===== src/rtl/hazard_scoreboard.sv =====
// Register scoreboard with multi-cycle latency countdown, pipeline stall/flush control,
// EX-stage forwarding select and stall watchdog. Define HAZARD_PERF_CNT_EN for perf counters.
`timescale 1ns/1ps
module hazard_scoreboard #(
  parameter int FWD_STAGES  = 2,
  parameter int LAT_W       = 4,
  parameter int STALL_LIMIT = 64
) (
  input  logic                              clk,
  input  logic                              rst,
  input  logic                              id_valid,
  input  logic [4:0]                        id_rs1,
  input  logic [4:0]                        id_rs2,
  input  logic                              id_use_rs1,
  input  logic                              id_use_rs2,
  input  logic                              iss_valid,
  input  logic [4:0]                        iss_rd,
  input  logic [LAT_W-1:0]                  iss_lat,
  input  logic [FWD_STAGES-1:0]             fwd_valid,
  input  logic [FWD_STAGES*5-1:0]           fwd_rd,
  input  logic                              wb_valid,
  input  logic [4:0]                        wb_rd,
  input  logic                              branch_mispredict,
  input  logic                              ext_busy,
  output logic [$clog2(FWD_STAGES+1)-1:0]   fwd_sel_rs1,
  output logic [$clog2(FWD_STAGES+1)-1:0]   fwd_sel_rs2,
  output logic                              stall_if,
  output logic                              stall_id,
  output logic                              stall_ex,
  output logic                              flush_id,
  output logic                              flush_ex,
  output logic                              stall_timeout,
  output logic [31:0]                       perf_stall_cycles,
  output logic [31:0]                       perf_flushes
);

  localparam int SEL_W = $clog2(FWD_STAGES + 1);
  localparam int WD_W  = $clog2(STALL_LIMIT + 1);
  localparam logic [LAT_W-1:0] CNT_ONE = LAT_W'(1);
  localparam logic [WD_W-1:0]  WD_MAX  = WD_W'(STALL_LIMIT);
  localparam logic [WD_W-1:0]  WD_ONE  = WD_W'(1);

  logic [31:0]      pend_q, pend_d;
  logic [LAT_W-1:0] cnt_q [32];
  logic [LAT_W-1:0] cnt_d [32];
  logic [4:0]       ex_rs1_q, ex_rs1_d;
  logic [4:0]       ex_rs2_q, ex_rs2_d;
  logic [WD_W-1:0]  wd_q, wd_d;
  logic             haz_rs1, haz_rs2, hazard;
  logic             found1, found2;

  // A source is hazardous while its producer is still counting down, including
  // a producer issuing this very cycle with nonzero latency.
  always_comb begin
    haz_rs1 = id_valid && id_use_rs1 && (id_rs1 != 5'd0) &&
              ((pend_q[id_rs1] && (cnt_q[id_rs1] != '0)) ||
               (iss_valid && (iss_rd == id_rs1) && (iss_lat != '0)));
    haz_rs2 = id_valid && id_use_rs2 && (id_rs2 != 5'd0) &&
              ((pend_q[id_rs2] && (cnt_q[id_rs2] != '0)) ||
               (iss_valid && (iss_rd == id_rs2) && (iss_lat != '0)));
    hazard  = haz_rs1 || haz_rs2;
  end

  // Priority: mispredict flush > external busy stall > hazard bubble.
  always_comb begin
    stall_if = 1'b0;
    stall_id = 1'b0;
    stall_ex = 1'b0;
    flush_id = 1'b0;
    flush_ex = 1'b0;
    if (branch_mispredict) begin
      flush_id = 1'b1;
      flush_ex = 1'b1;
    end else if (ext_busy) begin
      stall_if = 1'b1;
      stall_id = 1'b1;
      stall_ex = 1'b1;
    end else if (hazard) begin
      stall_if = 1'b1;
      stall_id = 1'b1;
      flush_ex = 1'b1;
    end
  end

  always_comb begin
    pend_d = pend_q;
    cnt_d  = cnt_q;
    for (int unsigned r = 1; r < 32; r++) begin
      if (cnt_q[r] != '0) cnt_d[r] = cnt_q[r] - CNT_ONE;
    end
    if (wb_valid && (wb_rd != 5'd0)) pend_d[wb_rd] = 1'b0;
    // Applied after the writeback clear so a same-register issue wins.
    if (iss_valid && (iss_rd != 5'd0)) begin
      pend_d[iss_rd] = 1'b1;
      cnt_d[iss_rd]  = iss_lat;
    end
    pend_d[0] = 1'b0;
    cnt_d[0]  = '0;
  end

  always_comb begin
    ex_rs1_d = ex_rs1_q;
    ex_rs2_d = ex_rs2_q;
    if (flush_ex) begin
      ex_rs1_d = '0;
      ex_rs2_d = '0;
    end else if (!stall_ex) begin
      ex_rs1_d = id_use_rs1 ? id_rs1 : '0;
      ex_rs2_d = id_use_rs2 ? id_rs2 : '0;
    end
  end

  always_comb begin
    fwd_sel_rs1 = '0;
    fwd_sel_rs2 = '0;
    found1      = 1'b0;
    found2      = 1'b0;
    for (int unsigned k = 0; k < FWD_STAGES; k++) begin
      if (!found1 && fwd_valid[k] && (fwd_rd[k*5 +: 5] == ex_rs1_q) && (ex_rs1_q != 5'd0)) begin
        fwd_sel_rs1 = SEL_W'(k + 1);
        found1      = 1'b1;
      end
      if (!found2 && fwd_valid[k] && (fwd_rd[k*5 +: 5] == ex_rs2_q) && (ex_rs2_q != 5'd0)) begin
        fwd_sel_rs2 = SEL_W'(k + 1);
        found2      = 1'b1;
      end
    end
  end

  always_comb begin
    wd_d = '0;
    if (stall_id) wd_d = (wd_q >= WD_MAX) ? wd_q : wd_q + WD_ONE;
    stall_timeout = (wd_q >= WD_MAX);
  end

  always_ff @(posedge clk) begin
    if (rst) begin
      pend_q   <= '0;
      cnt_q    <= '{default: '0};
      ex_rs1_q <= '0;
      ex_rs2_q <= '0;
      wd_q     <= '0;
    end else begin
      pend_q   <= pend_d;
      cnt_q    <= cnt_d;
      ex_rs1_q <= ex_rs1_d;
      ex_rs2_q <= ex_rs2_d;
      wd_q     <= wd_d;
    end
  end

`ifdef HAZARD_PERF_CNT_EN
  logic [31:0] perf_stall_q, perf_stall_d;
  logic [31:0] perf_flush_q, perf_flush_d;

  always_comb begin
    perf_stall_d = perf_stall_q + 32'(stall_id);
    perf_flush_d = perf_flush_q + 32'(branch_mispredict);
  end

  always_ff @(posedge clk) begin
    if (rst) begin
      perf_stall_q <= '0;
      perf_flush_q <= '0;
    end else begin
      perf_stall_q <= perf_stall_d;
      perf_flush_q <= perf_flush_d;
    end
  end

  assign perf_stall_cycles = perf_stall_q;
  assign perf_flushes      = perf_flush_q;
`else
  assign perf_stall_cycles = '0;
  assign perf_flushes      = '0;
`endif

endmodule


===== config.mk =====
export PLATFORM = asap7
export DESIGN_NAME = hazard_scoreboard
export DESIGN_NICKNAME = d
export VERILOG_FILES = /design/src/rtl/hazard_scoreboard.sv
export SDC_FILE = /design/constraint.sdc
export NUM_CORES = 1
export LEC_CHECK = 0
export BUFFER_PORTS_ARGS = -buffer_cell BUFx4_ASAP7_75t_R
export CAP_MARGIN = 25
export CORE_UTILIZATION = 25
export CORNER = TC
export CTS_BUF_LIST = BUFx8_ASAP7_75t_R
export DETAILED_ROUTE_END_ITERATION = 7
export PLACE_DENSITY = 0.53
export RECOVER_POWER = 50
export REMOVE_ABC_BUFFERS = 1
export SYNTH_ARGS = -nofsm -noshare
export SYNTH_HDL_FRONTEND = slang
export SYNTH_SLANG_ARGS = --single-unit

===== constraint.sdc =====
# times in ps, capacitances in fF
create_clock -name clk -period 720 [get_ports clk]
set_clock_uncertainty 15 [all_clocks]
set_input_delay 72 -clock clk [delete_from_list [all_inputs] [get_ports clk]]
set_output_delay 72 -clock clk [all_outputs]
set_load 0.5 [all_outputs]

===== asap7_excerpts/config.mk =====
# From asap7/config.mk (excerpt)
# The design's config.mk overrides what is set with ?=.
export DONT_USE_CELLS          = *x1p*_ASAP7* *xp*_ASAP7*
export DONT_USE_CELLS          += SDF* ICG*
export IO_PLACER_H             ?= M4
export IO_PLACER_V             ?= M5
export MIN_ROUTING_LAYER       ?= M2
export MIN_CLK_ROUTING_LAYER   ?= M4
export MAX_ROUTING_LAYER       ?= M7

===== asap7_excerpts/tech.lef =====
# From asap7/lef/asap7_tech_1x_201209.lef (excerpt)
LAYER M2
  TYPE ROUTING ;
  DIRECTION HORIZONTAL ;
  WIDTH 0.018 ;
  PITCH 0.045 0.036 ;
END M2
LAYER M3
  TYPE ROUTING ;
  DIRECTION VERTICAL ;
  PITCH 0.036 ;
  WIDTH 0.018 ;
END M3
LAYER M4
  TYPE ROUTING ;
  DIRECTION HORIZONTAL ;
  PITCH 0.048 ;
  WIDTH 0.024 ;
END M4
LAYER M5
  TYPE ROUTING ;
  DIRECTION VERTICAL ;
  PITCH 0.048 ;
  WIDTH 0.024 ;
END M5
LAYER M6
  TYPE ROUTING ;
  DIRECTION HORIZONTAL ;
  PITCH 0.064 ;
  WIDTH 0.032 ;
END M6
LAYER M7
  TYPE ROUTING ;
  DIRECTION VERTICAL ;
  PITCH 0.064 ;
  WIDTH 0.032 ;
  TYPE ROUTING ;
  DIRECTION VERTICAL ;
END M7
# From asap7/lef/asap7sc7p5t_28_R_1x_220121a.lef (excerpt)
SITE asap7sc7p5t
  CLASS CORE ;
  SIZE 0.054 BY 0.270 ;
END asap7sc7p5t

===== asap7_excerpts/setRC.tcl =====
# From asap7/setRC.tcl (excerpt)
# Resistance in kohm and capacitance in fF, per um of wire. Final timing uses extracted values instead.
set_layer_rc -layer M2 -resistance 4.62311E-02 -capacitance 1.84542E-01
set_layer_rc -layer M3 -resistance 3.63251E-02 -capacitance 1.53955E-01
set_layer_rc -layer M4 -resistance 2.03083E-02 -capacitance 1.89434E-01
set_layer_rc -layer M5 -resistance 1.93005E-02 -capacitance 1.71593E-01
set_layer_rc -layer M6 -resistance 1.18619E-02 -capacitance 1.76146E-01
set_layer_rc -layer M7 -resistance 1.25311E-02 -capacitance 1.47030E-01
set_wire_rc -signal -resistance 3.23151E-02 -capacitance 1.73323E-01
set_wire_rc -clock -resistance 5.13971E-02 -capacitance 1.44549E-01

===== asap7_excerpts/cells.lib =====
/* Parts of the Liberty data used for synthesis and timing (excerpt, values as in the source).
   Cells: for some kinds of gate, the type with the most instances after synthesis (run 1). Some
   cells of the worst setup path after synthesis (run 1) are included. Delay tables are given for
   some arcs of that path, cut to the rows and columns near its slews and loads. Where several
   tables fit an arc's edges, the slowest sets its delay; tables that set no delay on this path are
   left out. Units and nominal conditions, the same in each file, are given once. Everything else is
   left out. */
/* asap7/lib/NLDM/asap7sc7p5t_AO_RVT_TT_nldm_211120.lib.gz */
library (asap7sc7p5t_AO_RVT_TT_nldm_211120) {
  delay_model : table_lookup;
  capacitive_load_unit (1,ff);
  leakage_power_unit : "1pW";
  time_unit : "1ps";
  voltage_unit : "1V";
  nom_temperature : 25;
  nom_voltage : 0.7;
  operating_conditions (PVT_0P7V_25C) {
    process : 1;
    temperature : 25;
    voltage : 0.7;
  }
  lu_table_template (delay_template_7x7_x1) {
    variable_1 : input_net_transition;
    variable_2 : total_output_net_capacitance;
  }
  cell (AOI211x1_ASAP7_75t_R) {
    area : 0.17496;
    pin (Y) {
      direction : output;
      function : "(!A1 * !B * !C) + (!A2 * !B * !C)";
      timing () {
        related_pin : "B";
        timing_sense : negative_unate;
        timing_type : combinational;
        when : "(!A1 * A2 * !C)";
        cell_fall (delay_template_7x7_x1) {
          index_1 ("5, 10, 20");
          index_2 ("0.72, 1.44, 2.88");
          values ( \
            "8.19829, 10.6161, 15.3686", \
            "9.94839, 12.3848, 17.1378", \
            "13.0573, 15.8496, 20.6216" \
          );
        }
      }
    }
    pin (A1) {
      direction : input;
      capacitance : 0.821352;
    }
    pin (A2) {
      direction : input;
      capacitance : 0.905058;
    }
    pin (B) {
      direction : input;
      capacitance : 0.880672;
    }
    pin (C) {
      direction : input;
      capacitance : 0.96419;
    }
  }
}
/* asap7/lib/NLDM/asap7sc7p5t_INVBUF_RVT_TT_nldm_220122.lib.gz */
library (asap7sc7p5t_INVBUF_RVT_TT_nldm_211120) {
  lu_table_template (delay_template_7x7_x1) {
    variable_1 : input_net_transition;
    variable_2 : total_output_net_capacitance;
  }
  cell (BUFx2_ASAP7_75t_R) {
    area : 0.0729;
    leakage_power () {
      value : 136.426;
    }
    pin (Y) {
      direction : output;
      function : "A";
    }
    pin (A) {
      direction : input;
      capacitance : 0.534279;
    }
  }
  cell (BUFx6f_ASAP7_75t_R) {
    area : 0.1458;
    pin (Y) {
      direction : output;
      function : "A";
      timing () {
        related_pin : "A";
        timing_sense : positive_unate;
        timing_type : combinational;
        cell_rise (delay_template_7x7_x1) {
          index_1 ("5, 10");
          index_2 ("5.76, 11.52, 23.04");
          values ( \
            "17.1104, 21.3629, 29.3102", \
            "18.8364, 23.095, 31.0416" \
          );
        }
      }
    }
    pin (A) {
      direction : input;
      capacitance : 1.20287;
    }
  }
  cell (INVx1_ASAP7_75t_R) {
    area : 0.04374;
    leakage_power () {
      value : 51.1588;
    }
    pin (Y) {
      direction : output;
      function : "!A";
    }
    pin (A) {
      direction : input;
      capacitance : 0.619928;
    }
  }
}
/* asap7/lib/NLDM/asap7sc7p5t_OA_RVT_TT_nldm_211120.lib.gz */
library (asap7sc7p5t_OA_RVT_TT_nldm_211120) {
  lu_table_template (delay_template_7x7_x1) {
    variable_1 : input_net_transition;
    variable_2 : total_output_net_capacitance;
  }
  cell (OA21x2_ASAP7_75t_R) {
    area : 0.10206;
    pin (Y) {
      direction : output;
      function : "(A1 * B) + (A2 * B)";
      timing () {
        related_pin : "A2";
        timing_sense : positive_unate;
        timing_type : combinational;
        cell_fall (delay_template_7x7_x1) {
          index_1 ("20, 40");
          index_2 ("1.44, 2.88, 5.76");
          values ( \
            "28.2634, 31.7266, 37.4671", \
            "34.282, 37.7652, 43.53" \
          );
        }
      }
    }
    pin (A1) {
      direction : input;
      capacitance : 0.554684;
    }
    pin (A2) {
      direction : input;
      capacitance : 0.584891;
    }
    pin (B) {
      direction : input;
      capacitance : 0.572654;
    }
  }
}
/* asap7/lib/NLDM/asap7sc7p5t_SEQ_RVT_TT_nldm_220123.lib */
library (asap7sc7p5t_SEQ_RVT_TT_nldm_220123) {
  cell (DFFHQNx1_ASAP7_75t_R) {
    area : 0.2916;
    leakage_power () {
      value : 229.737;
    }
    pin (QN) {
      direction : output;
      function : "IQN";
    }
    pin (CLK) {
      direction : input;
      capacitance : 0.474736;
    }
    pin (D) {
      direction : input;
      capacitance : 0.558822;
    }
    ff (IQN,IQNN) {
      clocked_on : "CLK";
      next_state : "!D";
    }
  }
}
/* asap7/lib/NLDM/asap7sc7p5t_SIMPLE_RVT_TT_nldm_211120.lib.gz */
library (asap7sc7p5t_SIMPLE_RVT_TT_nldm_211120) {
  lu_table_template (delay_template_7x7_x1) {
    variable_1 : input_net_transition;
    variable_2 : total_output_net_capacitance;
  }
  cell (AND5x1_ASAP7_75t_R) {
    area : 0.11664;
    pin (Y) {
      direction : output;
      function : "(A * B * C * D * E)";
      timing () {
        related_pin : "D";
        timing_sense : positive_unate;
        timing_type : combinational;
        cell_fall (delay_template_7x7_x1) {
          index_1 ("10, 20");
          index_2 ("5.76, 11.52, 23.04");
          values ( \
            "40.3891, 59.2371, 96.6634", \
            "44.0862, 62.9401, 100.368" \
          );
        }
      }
      timing () {
        related_pin : "E";
        timing_sense : positive_unate;
        timing_type : combinational;
        cell_rise (delay_template_7x7_x1) {
          index_1 ("10, 20");
          index_2 ("5.76, 11.52");
          values ( \
            "61.6169, 85.1596", \
            "63.2084, 86.7433" \
          );
        }
      }
    }
    pin (A) {
      direction : input;
      capacitance : 0.515454;
    }
    pin (B) {
      direction : input;
      capacitance : 0.467662;
    }
    pin (C) {
      direction : input;
      capacitance : 0.466734;
    }
    pin (D) {
      direction : input;
      capacitance : 0.468173;
    }
    pin (E) {
      direction : input;
      capacitance : 0.505024;
    }
  }
  cell (OR3x1_ASAP7_75t_R) {
    area : 0.08748;
    pin (Y) {
      direction : output;
      function : "(A) + (B) + (C)";
      timing () {
        related_pin : "A";
        timing_sense : positive_unate;
        timing_type : combinational;
        cell_fall (delay_template_7x7_x1) {
          index_1 ("5, 10, 20");
          index_2 ("0.72, 1.44, 2.88");
          values ( \
            "25.7458, 29.3404, 35.2803", \
            "26.7856, 30.3813, 36.3023", \
            "29.6559, 33.2429, 39.1567" \
          );
        }
      }
    }
    pin (A) {
      direction : input;
      capacitance : 0.591509;
    }
    pin (B) {
      direction : input;
      capacitance : 0.553062;
    }
    pin (C) {
      direction : input;
      capacitance : 0.553348;
    }
  }
}

# The excerpt's cells in the synthesized netlist (run 1)

Instances and area:

| cell             | count | total area (µm²) |
|---|---|---|
| DFFHQNx1         | 172   | 50.155 |
| INVx1            | 132   | 5.774 |
| BUFx2            | 126   | 9.185 |
| OR3x1            | 82    | 7.173 |
| OA21x2           | 66    | 6.736 |
| AND5x1           | 15    | 1.750 |
| AOI211x1         | 13    | 2.274 |
| BUFx6f           | 3     | 0.437 |
| other types (34) | 756   | 77.741 |
| total            | 1,365 | 161.226 |

# Slew, load and delay along the worst setup path after synthesis (run 1)

OpenSTA, ideal clock, no wires.

Path type: input-to-output
Arrival at the input port: 72.0 ps

Arcs:

| cell     | pins  | edges      | input slew (ps) | load capacitance (fF) | cell delay (ps) | output arrival (ps) |
|---|---|---|---|---|---|---|
| BUFx6f   | A->Y  | rise->rise | 0.0             | 7.68                  | 16.8            | 88.8 |
| BUFx12f  | A->Y  | rise->rise | 15.5            | 7.47                  | 19.5            | 108.3 |
| AND5x1   | E->Y  | rise->rise | 10.8            | 0.87                  | 41.8            | 150.1 |
| AOI211x1 | B->Y  | rise->fall | 18.4            | 0.55                  | 11.9            | 162.0 |
| OR3x1    | C->Y  | fall->fall | 21.7            | 0.46                  | 30.2            | 192.1 |
| AND5x1   | D->Y  | fall->fall | 10.5            | 0.59                  | 23.7            | 215.8 |
| OR3x1    | A->Y  | fall->fall | 8.5             | 1.76                  | 31.4            | 247.2 |
| AO21x2   | A1->Y | fall->fall | 18.9            | 4.48                  | 35.3            | 282.4 |
| OA21x2   | A2->Y | fall->fall | 21.3            | 1.03                  | 27.7            | 310.1 |
| BUFx2    | A->Y  | fall->fall | 11.3            | 0.50                  | 18.6            | 328.7 |

Arrival time: 328.7 ps
Data required time: 633.0 ps
Setup slack: 304.3 ps

==> results of run 1 <==
-- worst paths after layout --
| kind | endpoint | slack [ps] | cells after the start |
|---|---|---|---|
| setup reg to reg | ex_rs1_q[0]$_SDFFE_PP0N_ | 346 | 7 |
| hold / removal | cnt_q[123]$_SDFF_PP0_ | 31 | 3 |
| setup / recovery | stall_id | 153 | 9 |
| hold reg to reg | pend_q[10]$_SDFF_PP0_ | 52 | 2 |
-- layout by cell type, fill, tap and decap left out, drive strengths merged, types with 13 or more instances in the layout --
| cell | count |
|---|---|
| XOR2 | 19 |
| DFFHQN | 172 |
| AND4 | 39 |
| AO221 | 24 |
| AOI211 | 13 |
| INV | 147 |
| XNOR2 | 23 |
| AOI21 | 62 |
| OA21 | 66 |
| AND3 | 117 |
| TIELO | 64 |
| AND5 | 15 |
| BUF | 74 |
| NAND2 | 100 |
| AO21 | 94 |
| NOR2 | 60 |
| OR3 | 82 |
| OA211 | 96 |
| AND2 | 72 |
-- worst min-delay path: stages --
cell and delay (ps):
BUFx4 29, NAND2x1 17, AOI21x1 10
-- cells in the mapped netlist, drive strengths merged, types with 2 or more instances --
master and n:
BUF 137, XNOR2 23, OR3 82, INV 134, AND5 15, XOR2 19, NAND2 100, OR2 4
AND3 117, NOR2 60, DFFHQN 172, AOI211 13, OAI21 8, OA21 66, AO32 5, OR4 6
OA33 2, OAI22 2, AO21 94, AOI22 2, AO221 24, AND4 39, OA211 96, AOI21 62
NAND3 2, AND2 72
-- flip-flops by register name (all words and copies together) (netlist names) --
register  flops
pend_q       31
wd_q          7
cnt_q       124
ex_rs1_q      5
ex_rs2_q      5
-- metal layers --
layer | global-route usage | routed length [um] | vias up
M2 | 0.159 | 1780 | 6790
M1 | - | - | 4678
M3 | 0.122 | 1900 | 723
M4 | 0.0160 | 312 | 84
M7 | 0 | 0 | -
M5 | 0.0212 | 127 | 2
M6 | 0 | 0 | 0
-- metrics by stage --
step           cell area, um2   util
4_1_cts                   171  0.268
3_3_place_gp              166  0.261
3_5_place_dp              166  0.261
5_1_grt                   170  0.268
6_report                  170  0.268
2_1_floorplan             153      -
-- final cells by class --
cell class | count | area (um2)
Timing Repair Buffer | 56 | 5.64
Clock inverter | 14 | 1.36
Fill cell | 2858 | 466
Inverter | 134 | 5.89
Tie cell | 64 | 2.80
Multi-Input combinational cell | 921 | 94.6
Clock buffer | 18 | 3.15
Sequential cell | 172 | 50.2
Tap cell | 233 | 6.79
-- cells by family after synthesis --
kind of cell    Yosys count  synth area share
compound gates          380             0.265
xor+xnor                 42            0.0418
simple gates            499             0.280
buf+inv                 271             0.102
other cells               1          0.000271
flops                   172             0.311
-- power by group --
group	total (W)	internal [W]	switching (W)
Sequential	0.000313	0.000300	0.0000134
Combinational	0.000147	0.0000723	0.0000743
Clock	0.000207	0.0000931	0.000114
Total	0.000667	0.000465	0.000201
==> impl_metrics.ini, run 1 <==
[drt]
drtIter0Drc = 296
wl_um = 4120
final_antenna_net_count = 0
drt_pass1_iterations = 4
vias = 12300
wl_per_cell_um = 2.55
drc_errors = 0
viasPerCell = 7.62

[sta]
holdWs_ps = 30.9
period_needed_ps = 567
maxSlewViolCount = 104
rsz0062_at_grt = no
worst_slew_pin_slew_ps = 380
slew_headroom = -0.187
layout_setup_ws_ps = 153
finalCritPeriodShare = 0.788
tns_ps = 0
setup_violations = 0
finalHoldViolations = 0
fmax_mhz = 1760

[finish]
diodes = 0
syn_to_final_growth_pct = 5.69
fin_nets = 1411
drive_gt1_frac = 0.281
final_cells = 1612

[run]
drv_cap = 0

[cts]
clk_pin_slew_worst_paths_ps = 19
cts_setup_buffers = 0
htree_levels = 4
clock-root-buffer = BUFx8
cts_tree = done
ctsResizeCount = 0
cts_buffers = 17
clock_path_buffers = 2
cts_hold_buf = 0
worstSkewPairLatency_ps = 71
clock_sinks = 172

[place]
dp_hpwl_um = 2810
placedCellCount = 1580
place.gp.congestion = 0.579
portBuffers = 54
pre_cts_ws_ps = 165

[die]
die_area_um2 = 750
start_util = 0.254
core-area_um2 = 636
io_pins = 119
num_rows = 93
die_x_um = 27.4
die_y_um = 27.4

[outcome]
status = complete, but fails checks
violations = slew limit

[critical_path]
crit_path_cell_trace = BUFx4, INVx1, OR3x1, AND3x1, OA33x2, AO32x1, AOI211x1, OA21x2, BUFx4
critPathMaxFanout = 39
crit_family = compound AO/OA/AOI/OAI gates
slowest_delay_ps = 87
critPathBufInv = 3
startpoint_type = input port
arrival_ps = 480
critical_path_class = in2out
crit_start = id_rs1[0]
timing.rr.start = cnt_q[68]$_SDFF_PP0_
cp-end-kind = primary output
crit_slowest_cell = INVx1
required_ps = 633
crit_top_cell = BUFx4

[logic_synthesis]
netlist.area_leader.share = 0.311
seq_area_frac_synth = 0.311
ys_types = 42
async_flop_share = 0
postSynthCellCount = 1365
synthTopCellsByArea = DFFHQNx1, OA211x2, AND3x1
yosysWarningCount = 1
synth_flop_cell = DFFHQNx1
yosys.area.top_type = DFFHQNx1
ys_seq_elements = 172
synth_area_per_cell_um2 = 0.118
syn_area_um2 = 161

[grt]
first_global_vias = 10700
overflow = 0
grt.total_usage = 0.0651
grt_max_degree = 53
grt_pass1_wl_um = 6090

[power_and_ir_drop]
leakage_nw = 156
p_total_w = 0.000667
peakVddDrop_uv = 1250
power-per-cell-area_nw_per_um2 = 3910

[min_path]
holdCritPathClass = in2reg
worstHoldStart = iss_lat[3]
Note: power is estimated with default switching activity, not from simulation.
==> inputs of run 2 (changes only) <==
- ABC_AREA: not set -> 1
- PLACE_DENSITY: 0.53 -> 0.55
- clock period: 720 -> 490 ps (I/O delays scaled with it)
==> run 2 against run 1 <==
The flow now finishes without violations. Combinational power up 120%. Worst hold slack worse by 17 ps. Synthesized cell count up 3.4%. Non-clock buffer count up 16. Die area up 3.1%. Critical path depth up 4. Largest power group unchanged.
==> impl_metrics.ini, run 2 <==
[sta]
tns_ps = 0
finalCritPeriodShare = 0.953
maxSlewViolCount = 0
rsz0062_at_grt = no
worst_slew_pin_slew_ps = 315
period_needed_ps = 467
slew_headroom = 0.0153
setup_violations = 0
fmax_mhz = 2140
finalHoldViolations = 0

[power_and_ir_drop]
p_total_w = 0.00114
power-per-cell-area_nw_per_um2 = 6370
pwr-share-comb = 0.286
pwr-share-seq = 0.430
switchingPower_w = 0.000391
clockPowerShare = 0.285
leakage_nw = 158
switching_share = 0.342
peakVddDrop_uv = 1950
internal_power_w = 0.000753

[drt]
wl_per_cell_um = 2.50
drt_pass1_iterations = 4
vias = 12200
viasPerCell = 7.21
drc_errors = 0
drtIter0Drc = 245
final_antenna_net_count = 0
wl_um = 4250

[die]
die_area_um2 = 774
start_util = 0.252
die_y_um = 27.8
die_x_um = 27.8
io_pins = 119
core-area_um2 = 661
num_rows = 95

[critical_path]
r2r-end = ex_rs2_q[3]$_SDFFE_PP0N_
required_ps = 426
timing.rr.start = cnt_q[108]$_SDFF_PP0_
crit_top_cell = AOI21x1
critPathMaxFanout = 4
slowest_delay_ps = 67
r2r_cells = 12
cp-end-kind = primary output
startpoint_type = register
crit_slowest_cell = DFFHQNx1
critical_path_class = reg2out
crit_start = cnt_q[108]$_SDFF_PP0_
crit_path_cell_trace = NAND2x1, NOR2x1, AOI21x1, NOR2x1, NAND2x1, NAND3x1, AOI21x1, INVx1, OAI21x1, OAI21x1, AOI21x1, AO21x1, BUFx4
r2r_slack_ps = 104
arrival_ps = 403

[place]
place.gp.congestion = 0.596
portBuffers = 54
dp_hpwl_um = 3200

[cts]
htree_levels = 4
clock-root-buffer = BUFx8
cts_setup_buffers = 0
clock_sinks = 172
clock_path_buffers = 2
cts_hold_buf = 0
worstSkewPairLatency_ps = 72
cts_buffers = 17
cts_tree = done
ctsResizeCount = 0
clk_pin_slew_worst_paths_ps = 21

[logic_synthesis]
netlist.area_leader.share = 0.301
synth.most_common_cell = DFFHQNx1
yosysWarningCount = 1
syn_area_um2 = 167
yosys-top-cells-count = DFFHQNx1, INVx1, AO21x1
postSynthCellCount = 1412
synth_area_per_cell_um2 = 0.118
seq_area_frac_synth = 0.301
synth_flop_cell = DFFHQNx1
ys_seq_elements = 172
yosys.area.top_type = DFFHQNx1
synthTopCellsByArea = DFFHQNx1, AOI21x1, AO21x1
ys_types = 44
async_flop_share = 0

[run]
drv_cap = 0

[grt]
grt.total_usage = 0.0668
first_global_vias = 11200
grt_pass1_wl_um = 6290
overflow = 0
grt_max_degree = 45

[finish]
regMostFlops = cnt_q
syn_to_final_growth_pct = 7.76
drive_gt1_frac = 0.285
largestRegisters = cnt_q (124), pend_q (31), wd_q (7)
diodes = 0
mostFrequentLayoutCells = DFFHQNx1, INVx1, AO21x1, AOI21x1, NOR2x1
largest_reg_flops = 124
fin_nets = 1491
layout_commonest_cell = DFFHQNx1

[min_path]
hold_path_depth = 4
hold_path_end = pend_q[1]$_SDFF_PP0_
holdCritPathClass = in2reg
worstHoldStart = wb_rd[1]

[outcome]
status = finished, final reports clean
[run 2: cell count changes after synthesis, moves of 45 or more]
| cell | change |
|---|---|
| OR3x1 | -71 |
| OAI21x1 | +67 |
| AND3x1 | -58 |
| AOI21x1 | +56 |
| NOR2x1 | +48 |
| AO21x1 | +45 |
[run 2: metal layers]
metal  vias up  wire [um]  global-route usage
M1        4703          -                   -
M7           -          0                   0
M5           0        128              0.0199
M4          80        354              0.0164
M3         659       2010               0.130
M6           0          0                   0
M2        6796       1760               0.160
[run 2: area by class of cell]
class	count	area [um2]
inverter	169	7.71
multi-input combinational	950	98.8
tap	238	6.94
sequential	172	50.2
fill	2948	481
clock buffer	18	3.15
tie	64	2.80
clock inverter	14	2.96
timing repair buffer	72	7.04
[run 2: power groups by stage]
stage / sequential, W / clock [W] / combinational [W]
after floorplan: 0.000505 / 0 / 0.000260
after global placement: 0.000509 / 0 / 0.000323
after detailed placement: 0.000509 / 0 / 0.000325
after CTS: 0.000492 / 0.000332 / 0.000326
after global routing: 0.000494 / 0.000346 / 0.000342
final: 0.000492 / 0.000326 / 0.000327
[run 2: worst max-delay path by stage]
stage / end / slack, ps / depth (start not counted)
floorplan: ex_rs1_q[0]$_SDFFE_PP0N_ / 55 / 3
global placement: stall_if / 52 / 16
detailed placement: stall_id / 48 / 15
CTS: stall_id / 19 / 13
global route: stall_id / 2 / 13
finish: stall_id / 23 / 13
[run 2: cell families (layout without fill, tap and decap cells)]
group,after synthesis,after routing,share of synthesized area
AO/OA/AOI/OAI,533,533,0.347
XOR/XNOR,35,35,0.0337
AND/OR/NAND/NOR,382,382,0.213
buffers and inverters,289,273,0.106
other,1,64,0.000263
flip-flops,172,172,0.301
[run 2: through the flow]
stage / cells / setup slack, ps / area, um2 / hold slack (ps) / utilization
global placement: 1665 / 51.9 / 174 / 51.6 / 0.263
finish: 1697 / 23.1 / 180 / 14.1 / 0.272
floorplan: 1355 / 54.5 / 159 / 28.7 / -
CTS: 1697 / 19.4 / 180 / 7.15 / 0.272
detailed placement: 1665 / 47.8 / 174 / 51.6 / 0.263
global route: 1697 / 2.24 / 180 / 10.2 / 0.272
[run 2: worst max-delay path, delay by kind of cell, from the launching register on]
family                 cells  cell delay [ps]
AND/OR/NAND/NOR            5              111
buffers and inverters      2               41
flip-flops                 1               67
AO/OA/AOI/OAI              6              110
